**src/rtl/pipe_pkg.sv**
```systemverilog
// Shared constants and helpers for the inter-stage pipeline buffers.
package pipe_pkg;

    // Stall-vector bit index of each pipeline stage
    localparam int STG_PC  = 0;
    localparam int STG_IF  = 1;
    localparam int STG_ID  = 2;
    localparam int STG_EX  = 3;
    localparam int STG_MEM = 4;
    localparam int STG_WB  = 5;

    localparam int STALL_W_DEFAULT = 6;

    localparam int PAYLOAD_W_ID_EX  = 104;
    localparam int PAYLOAD_W_EX_MEM = 104;
    localparam int PAYLOAD_W_MEM_WB = 104;
    localparam int CARRY_W_ID_EX    = 66;
    localparam int CARRY_W_EX_MEM   = 66;
    localparam int CARRY_W_MEM_WB   = 66;

    // A bubble is a slot whose valid bit is clear and whose payload is all zero
    localparam logic BUBBLE_VALID = 1'b0;

    typedef enum logic [2:0] {
        ACT_RESET   = 3'd0,
        ACT_FLUSH   = 3'd1,
        ACT_BUBBLE  = 3'd2,
        ACT_ADVANCE = 3'd3,
        ACT_HOLD    = 3'd4
    } action_e;

    function automatic action_e decode_action(
        input logic reset,
        input logic flush,
        input logic up,
        input logic dn
    );
        if (reset)
            return ACT_RESET;
        else if (flush)
            return ACT_FLUSH;
        else if (!up)
            return ACT_ADVANCE;
        else if (!dn)
            return ACT_BUBBLE;
        else
            return ACT_HOLD;
    endfunction

endpackage

```
**src/rtl/pipe_stage_buffer_sat_counter.sv**
```systemverilog
// Saturating up-counter with synchronous clear; tracks consecutive stall cycles.
module sat_counter #(
    parameter int W = 4
) (
    input  logic         clock,
    input  logic         reset,
    input  logic         clr,
    input  logic         inc,
    output logic [W-1:0] count
);

    always_ff @(posedge clock) begin
        if (reset || clr)
            count <= '0;
        else if (inc && (count != {W{1'b1}}))
            count <= count + 1'b1;
    end

endmodule

```
**src/rtl/pipe_stage_buffer.sv**
```systemverilog
// Generic inter-stage pipeline register with flush, bubble insertion and stall monitor.
// Define PIPE_STAGE_STATS_EN to build the bubble/flush statistics counters.
module pipe_stage_buffer
    import pipe_pkg::*;
#(
    parameter int STALL_W   = STALL_W_DEFAULT,
    parameter int STAGE     = STG_EX,
    parameter int PAYLOAD_W = PAYLOAD_W_EX_MEM,
    parameter int CARRY_W   = CARRY_W_EX_MEM,
    parameter int HOLD_W    = 4,
    parameter int MAX_HOLD  = 0
) (
    input  logic                 clock,
    input  logic                 reset,
    input  logic [STALL_W-1:0]   stall,
    input  logic                 flush,
    input  logic                 in_valid,
    input  logic [PAYLOAD_W-1:0] in_payload,
    input  logic [CARRY_W-1:0]   in_carry,
    output logic                 out_valid,
    output logic [PAYLOAD_W-1:0] out_payload,
    output logic [CARRY_W-1:0]   out_carry,
    output logic [HOLD_W-1:0]    hold_count,
    output logic                 hold_timeout,
    output logic [31:0]          stat_bubbles,
    output logic [31:0]          stat_flushes
);

    if (STAGE >= STALL_W || STAGE < 0) begin : g_bad_stage
        $fatal(1, "pipe_stage_buffer: STAGE must index the stall vector");
    end
    if (PAYLOAD_W < 1) begin : g_bad_payload
        $fatal(1, "pipe_stage_buffer: PAYLOAD_W must be at least 1");
    end
    if (CARRY_W < 1) begin : g_bad_carry
        $fatal(1, "pipe_stage_buffer: CARRY_W must be at least 1");
    end
    if (MAX_HOLD < 0 || MAX_HOLD > (2 ** HOLD_W) - 1) begin : g_bad_hold
        $fatal(1, "pipe_stage_buffer: MAX_HOLD does not fit in HOLD_W bits");
    end

    logic    up;
    logic    dn;
    action_e act;
    logic    hold_clr;
    logic    unused_stall;

    assign up = stall[STAGE];

    // The last stage has no downstream consumer, so a stall there always drains into a bubble
    if (STAGE == STALL_W - 1) begin : g_dn_last
        assign dn = 1'b0;
    end else begin : g_dn_next
        assign dn = stall[STAGE+1];
    end

    assign unused_stall = ^stall;

    assign act = decode_action(reset, flush, up, dn);

    always_ff @(posedge clock) begin
        case (act)
            ACT_RESET, ACT_FLUSH: begin
                out_valid   <= 1'b0;
                out_payload <= '0;
                out_carry   <= '0;
            end
            ACT_BUBBLE: begin
                out_valid   <= BUBBLE_VALID;
                out_payload <= '0;
                out_carry   <= in_carry;
            end
            ACT_ADVANCE: begin
                out_valid   <= in_valid;
                out_payload <= in_payload;
                out_carry   <= '0;
            end
            ACT_HOLD: begin
                out_carry   <= in_carry;
            end
            default: begin
                out_valid   <= 1'b0;
                out_payload <= '0;
                out_carry   <= '0;
            end
        endcase
    end

    assign hold_clr = (act == ACT_FLUSH) || (act == ACT_ADVANCE);

    sat_counter #(
        .W(HOLD_W)
    ) u_hold (
        .clock (clock),
        .reset (reset),
        .clr   (hold_clr),
        .inc   (up),
        .count (hold_count)
    );

    if (MAX_HOLD == 0) begin : g_no_timeout
        assign hold_timeout = 1'b0;
    end else begin : g_timeout
        assign hold_timeout = (hold_count >= HOLD_W'(MAX_HOLD));
    end

`ifdef PIPE_STAGE_STATS_EN
    logic [31:0] bubbles_q;
    logic [31:0] flushes_q;

    always_ff @(posedge clock) begin
        if (act == ACT_RESET) begin
            bubbles_q <= '0;
            flushes_q <= '0;
        end else begin
            if (act == ACT_BUBBLE)
                bubbles_q <= bubbles_q + 32'd1;
            if (act == ACT_FLUSH)
                flushes_q <= flushes_q + 32'd1;
        end
    end

    assign stat_bubbles = bubbles_q;
    assign stat_flushes = flushes_q;
`else
    assign stat_bubbles = 32'd0;
    assign stat_flushes = 32'd0;
`endif

endmodule

```
**config.mk**
```make
export PLATFORM = asap7
export DESIGN_NAME = pipe_stage_buffer
export DESIGN_NICKNAME = d
export VERILOG_FILES = /design/src/rtl/pipe_pkg.sv /design/src/rtl/pipe_stage_buffer_sat_counter.sv /design/src/rtl/pipe_stage_buffer.sv
export SDC_FILE = /design/constraint.sdc
export NUM_CORES = 1
export LEC_CHECK = 0
export BUFFER_PORTS_ARGS = -buffer_cell BUFx2_ASAP7_75t_R
export CAP_MARGIN = 20
export CORE_ASPECT_RATIO = 1.25
export CORE_UTILIZATION = 40
export CORNER = BC
export DETAILED_ROUTE_END_ITERATION = 10
export HOLD_SLACK_MARGIN = 5.0
export PLACE_DENSITY = 0.89
export SLEW_MARGIN = 5
export SYNTH_ARGS = -nofsm -noshare
export SYNTH_HDL_FRONTEND = slang
export SYNTH_SLANG_ARGS = --single-unit
```
**constraint.sdc**
```tcl
# times in ps, capacitances in fF
create_clock -name clock -period 120 [get_ports clock]
set_clock_uncertainty 20 [all_clocks]
set_input_delay 0 -clock clock [delete_from_list [all_inputs] [get_ports clock]]
set_output_delay 0 -clock clock [all_outputs]
set_load 1 [all_outputs]
```
[Word-level counts from Yosys, hierarchy flattened]
Index checks and enable logic that the tools add are counted.
Word-level totals
  bits in registers: 175
  bits of input ports: 180
  word-level logic and storage cells: 20
Operators by class
  add/sub/neg operators: 1
  eq/ne operators: 5
  mux-type cells: 6
  reduce and logical (&&, ||, !) cells: 4
Operator list (number)
  $pmux 104 s2: 1
  $mux 3: 4
  $eq 3x2->1 const B: 2
  $add 4x1->4 const B: 1
  $ne 4x4->1 const B: 1
  $eq 3x1->1 const B: 1
  $eq 3x3->1 const B: 1
  $logic_or 1x1->1: 2
  $pmux 1 s2: 1
  $reduce_or 2->1: 1
  $logic_and 1x1->1: 1

[Depth between registers and ports, before layout]
  depth in word-level cells: 7
  depth in mapped cells: 5
  mapped depth without buffers: 3

[Modules after synthesis]
Synthesis repeated with hierarchy kept, for this count alone.
Unflattened totals
  cells, all modules: 876
  area total of the unflattened synthesis: 108.227 um^2
By module, submodules not included
  pipe_stage_buffer: times used 1, cells an instance 853, area each 105.370 um^2, sequential area each 49.864 um^2
  sat_counter: times used 1, cells an instance 23, area each 2.858 um^2, sequential area each 1.166 um^2

[Worst setup path before layout]
OpenSTA, ideal clock, no wires.
  kind: register to register
  start point: reg u_hold.count[1]
  end point: reg u_hold.count[1]
  arrival: 101.1 ps
  required time: 89.9 ps
  setup slack: -11.2 ps
  cell stages (with the launch flop): 4
  buffers on the path: 0
  cells stage by stage: DFFHQNx1 -> OR2x2 -> AO21x1 -> OA211x2
Between the ends
  cells in the longest elaborated chain, start to end: 2
RTL lines
  from (decl): line pipe_stage_buffer_sat_counter.sv:9  | output logic [W-1:0] count
  from (signal assigned): line pipe_stage_buffer_sat_counter.sv:16  | count <= count + 1'b1;
  parallel branches: the longest is 2 deep, another holds $add 4x1->4
Several ways; the timed one is not identified.
A chain may end at the register's enable or synchronous reset.

[Final worst setup path]
  start point: reg u_hold.count[3]
  end point: out hold_count[3]
RTL lines
  to (decl): line pipe_stage_buffer.sv:23  | output logic [HOLD_W-1:0] hold_count,
No word-level cell between the ends.

==> impl_metrics.env <==
export IMPL_outcome="complete, but fails checks"
export IMPL_violations="negative hold slack, negative setup slack"
export IMPL_postRouteWirelength_mm=3.808
export IMPL_grt_busiest_layer="M3"
export IMPL_intPower_mw=4.117
export IMPL_p_clk_frac=0.421
export IMPL_dr_pass1_iters=4
export IMPL_pin_count=420
export IMPL_grt_pass1_wl_mm=4.292
export IMPL_coreArea_um2=213.5
export IMPL_cts_htree_levels=4
export IMPL_critical_path_peak_fanout=2
export IMPL_n_fill_cell=629
export IMPL_root_buffer="BUFx4"
export IMPL_setup_ws_ps=-38.62
export IMPL_use_m4=0.07001
export IMPL_drcViolationCount=0
export IMPL_num_rows=60
export IMPL_final_cell_mix="BUFx2, BUFx3, INVx1"
export IMPL_clockBufferDepth=2
export IMPL_setup_violations=181
export IMPL_yosys_warnings=1
export IMPL_cp_start_kind="flip-flop"
export IMPL_die_height_um=18.51
export IMPL_syn_inst=644
export IMPL_stdcell_count=1676
export IMPL_dp_slack_ps=-24.96
export IMPL_mostFrequentLayoutCell="BUFx2"
export IMPL_syn_area_per_cell_um2=0.1354
export IMPL_drive_above_1_share=0.6671
export IMPL_worstPathCellList="INVx2 -> BUFx3 -> BUFx6f"
export IMPL_stdcell_area_um2=162.7
export IMPL_insertion_delay_ps=62
export IMPL_yosysUniqueCellTypes=16
export IMPL_power_switching_mw=1.284
export IMPL_layout_nets=1723
export IMPL_crit_required_ps=100
export IMPL_clock_sinks=175
export IMPL_final_seq_area_um2=51.03
export IMPL_totalNegativeSetupSlack_ps=-4273
export IMPL_max_freq_mhz=6305
export IMPL_antennaDiodeCount=0
export IMPL_pwr_share_comb=0.154
export IMPL_slew_headroom=0.8479
export IMPL_grt_remaining_overflow=0
export IMPL_cts_tree="done"
export IMPL_portBuffers=350
export IMPL_use_m2=0.2112
export IMPL_grt_pass1_vias=8332
export IMPL_start_util=0.4086
export IMPL_fin_crit_sh=1.322
export IMPL_peakVddDrop_uv=14280
export IMPL_critPathCaptureType="output port"
export IMPL_seqPwrFrac=0.425
export IMPL_tightest_slew_ps=48.69
export IMPL_drt_initial_drc_count=302
export IMPL_slowest_delay_ps=42
export IMPL_dpl_instance_area_um2=113.0
export IMPL_wl_per_cell_um=2.272
export IMPL_cp_slowest_cell="DFFHQNx1"
export IMPL_layout_min_cycle_time_ps=158.6
export IMPL_p_leak_nw=105.5
export IMPL_track_usage=0.1214
export IMPL_die_area_um2=281.5
export IMPL_multiInputGateArea_um2=19.32
export IMPL_timing_hold_violations_final=173
export IMPL_ys_seq_elements=175
export IMPL_clkTransAtPathRegs_ps=15
export IMPL_routed_via_count=10280
export IMPL_synth_area_um2=87.22
export IMPL_drv_slew=0
export IMPL_crit_arrival_ps=139
export IMPL_ys_seq_area_frac=0.5851
export IMPL_p_per_area_nw_per_um2=33200
export IMPL_area_growth_pct=86.51
export IMPL_dieWidth_um=15.21
export IMPL_power_mw=5.401
export IMPL_swShare=0.2378
export IMPL_grtUsagem3=0.2573
export IMPL_ant_nets=0
export IMPL_cts_buffers=17
export IMPL_globalplace_congestion=0.5672
export IMPL_worstSetupPathType="flip-flop to output port"
export IMPL_rsz0062_at_grt="yes"
export IMPL_dp_hpwl_mm=1.779
export IMPL_cap_violations=0
export IMPL_viasPerCell=6.132
export IMPL_fin_hold_ws_ps=-50.35
export IMPL_postLayoutCoreUtil=0.7621
export IMPL_dp_cells=1098
export IMPL_hp_class="primary input to flip-flop"
export IMPL_grt_max_degree=38
## Yosys cell counts
library cell / n / area, um^2
AO32x2: 10 / 1.312
OA211x2: 2 / 0.2333
OA21x2: 1 / 0.1021
NAND2x1: 2 / 0.1750
BUFx6f: 16 / 2.333
AND2x2: 67 / 5.861
DFFHQNx1: 175 / 51.03
BUFx3: 7 / 0.6124
TIELOx1: 1 / 0.04374
AO21x1: 1 / 0.08748
AND3x2: 2 / 0.2041
OR2x2: 1 / 0.08748
BUFx2: 83 / 6.051
AO32x1: 95 / 11.08
INVx1: 179 / 7.829
OR3x1: 2 / 0.1750
## state kept, by name (all words and copies together) (netlist names)
register	cells
out_valid	1
out_payload	104
out_carry	66
u_hold.count	4
## worst max-delay path, delay by kind of cell, from the launching register on
kind / cells / cell delay, ps
buffers and inverters: 3 / 33
DFF: 1 / 42
## area by class of cell
type,instances,share of cell area
repair buffers,922,0.4391
flip-flops and latches,175,0.3137
multi-input cells,183,0.1188
inverters,179,0.04822
clock buffers,24,0.03307
well taps,120,0.02151
tie cells,65,0.01748
clock inverters,8,0.008156
## cells by family after synthesis
| family | share of synthesized area |
|---|---|
| other cells | 0.0005015 |
| buf+inv | 0.1929 |
| compound gates | 0.1469 |
| flops | 0.5851 |
| simple gates | 0.07456 |
## final timing paths
check / startpoint / end / slack (ps) / depth (start not counted)
setup / recovery: u_hold.count[3]$_SDFFE_PP0P_ / hold_count[3] / -39 / 3
hold reg to reg: out_payload[71]$_SDFFCE_PN0N_ / out_payload[71]$_SDFFCE_PN0N_ / 27 / 2
setup reg to reg: u_hold.count[1]$_SDFFE_PP0P_ / u_hold.count[1]$_SDFFE_PP0P_ / -21 / 4
hold / removal: in_payload[103] / out_payload[103]$_SDFFCE_PN0N_ / -50 / 4
## timing repair
item | in CTS | in global routing
endpoints found under the hold margin | 175 | 175
gates cloned | 0 | 0
setup endpoints to repair | 178 | 179
hold buffers | 230 | 280
setup buffers | 17 | 22
pin swaps | 2 | 3
gates resized for setup | 178 | 0
## power groups by stage
| stage | clock (mW) | combinational (mW) | sequential [mW] |
|---|---|---|---|
| 5_1_grt | 2.34 | 0.856 | 2.29 |
| 6_report | 2.28 | 0.831 | 2.29 |
| 2_1_floorplan | 0 | 0.239 | 2.36 |
| 3_5_place_dp | 0 | 0.396 | 2.36 |
| 4_1_cts | 2.27 | 0.580 | 2.29 |
| 3_3_place_gp | 0 | 0.391 | 2.36 |
## per-layer routing
metal	vias up	routed length, um
M4	261	610
M6	0	0
M1	3715	-
M5	0	292
M2	5064	983
M3	1238	1922
M7	-	0
Note: power is estimated with default switching activity, not from simulation.
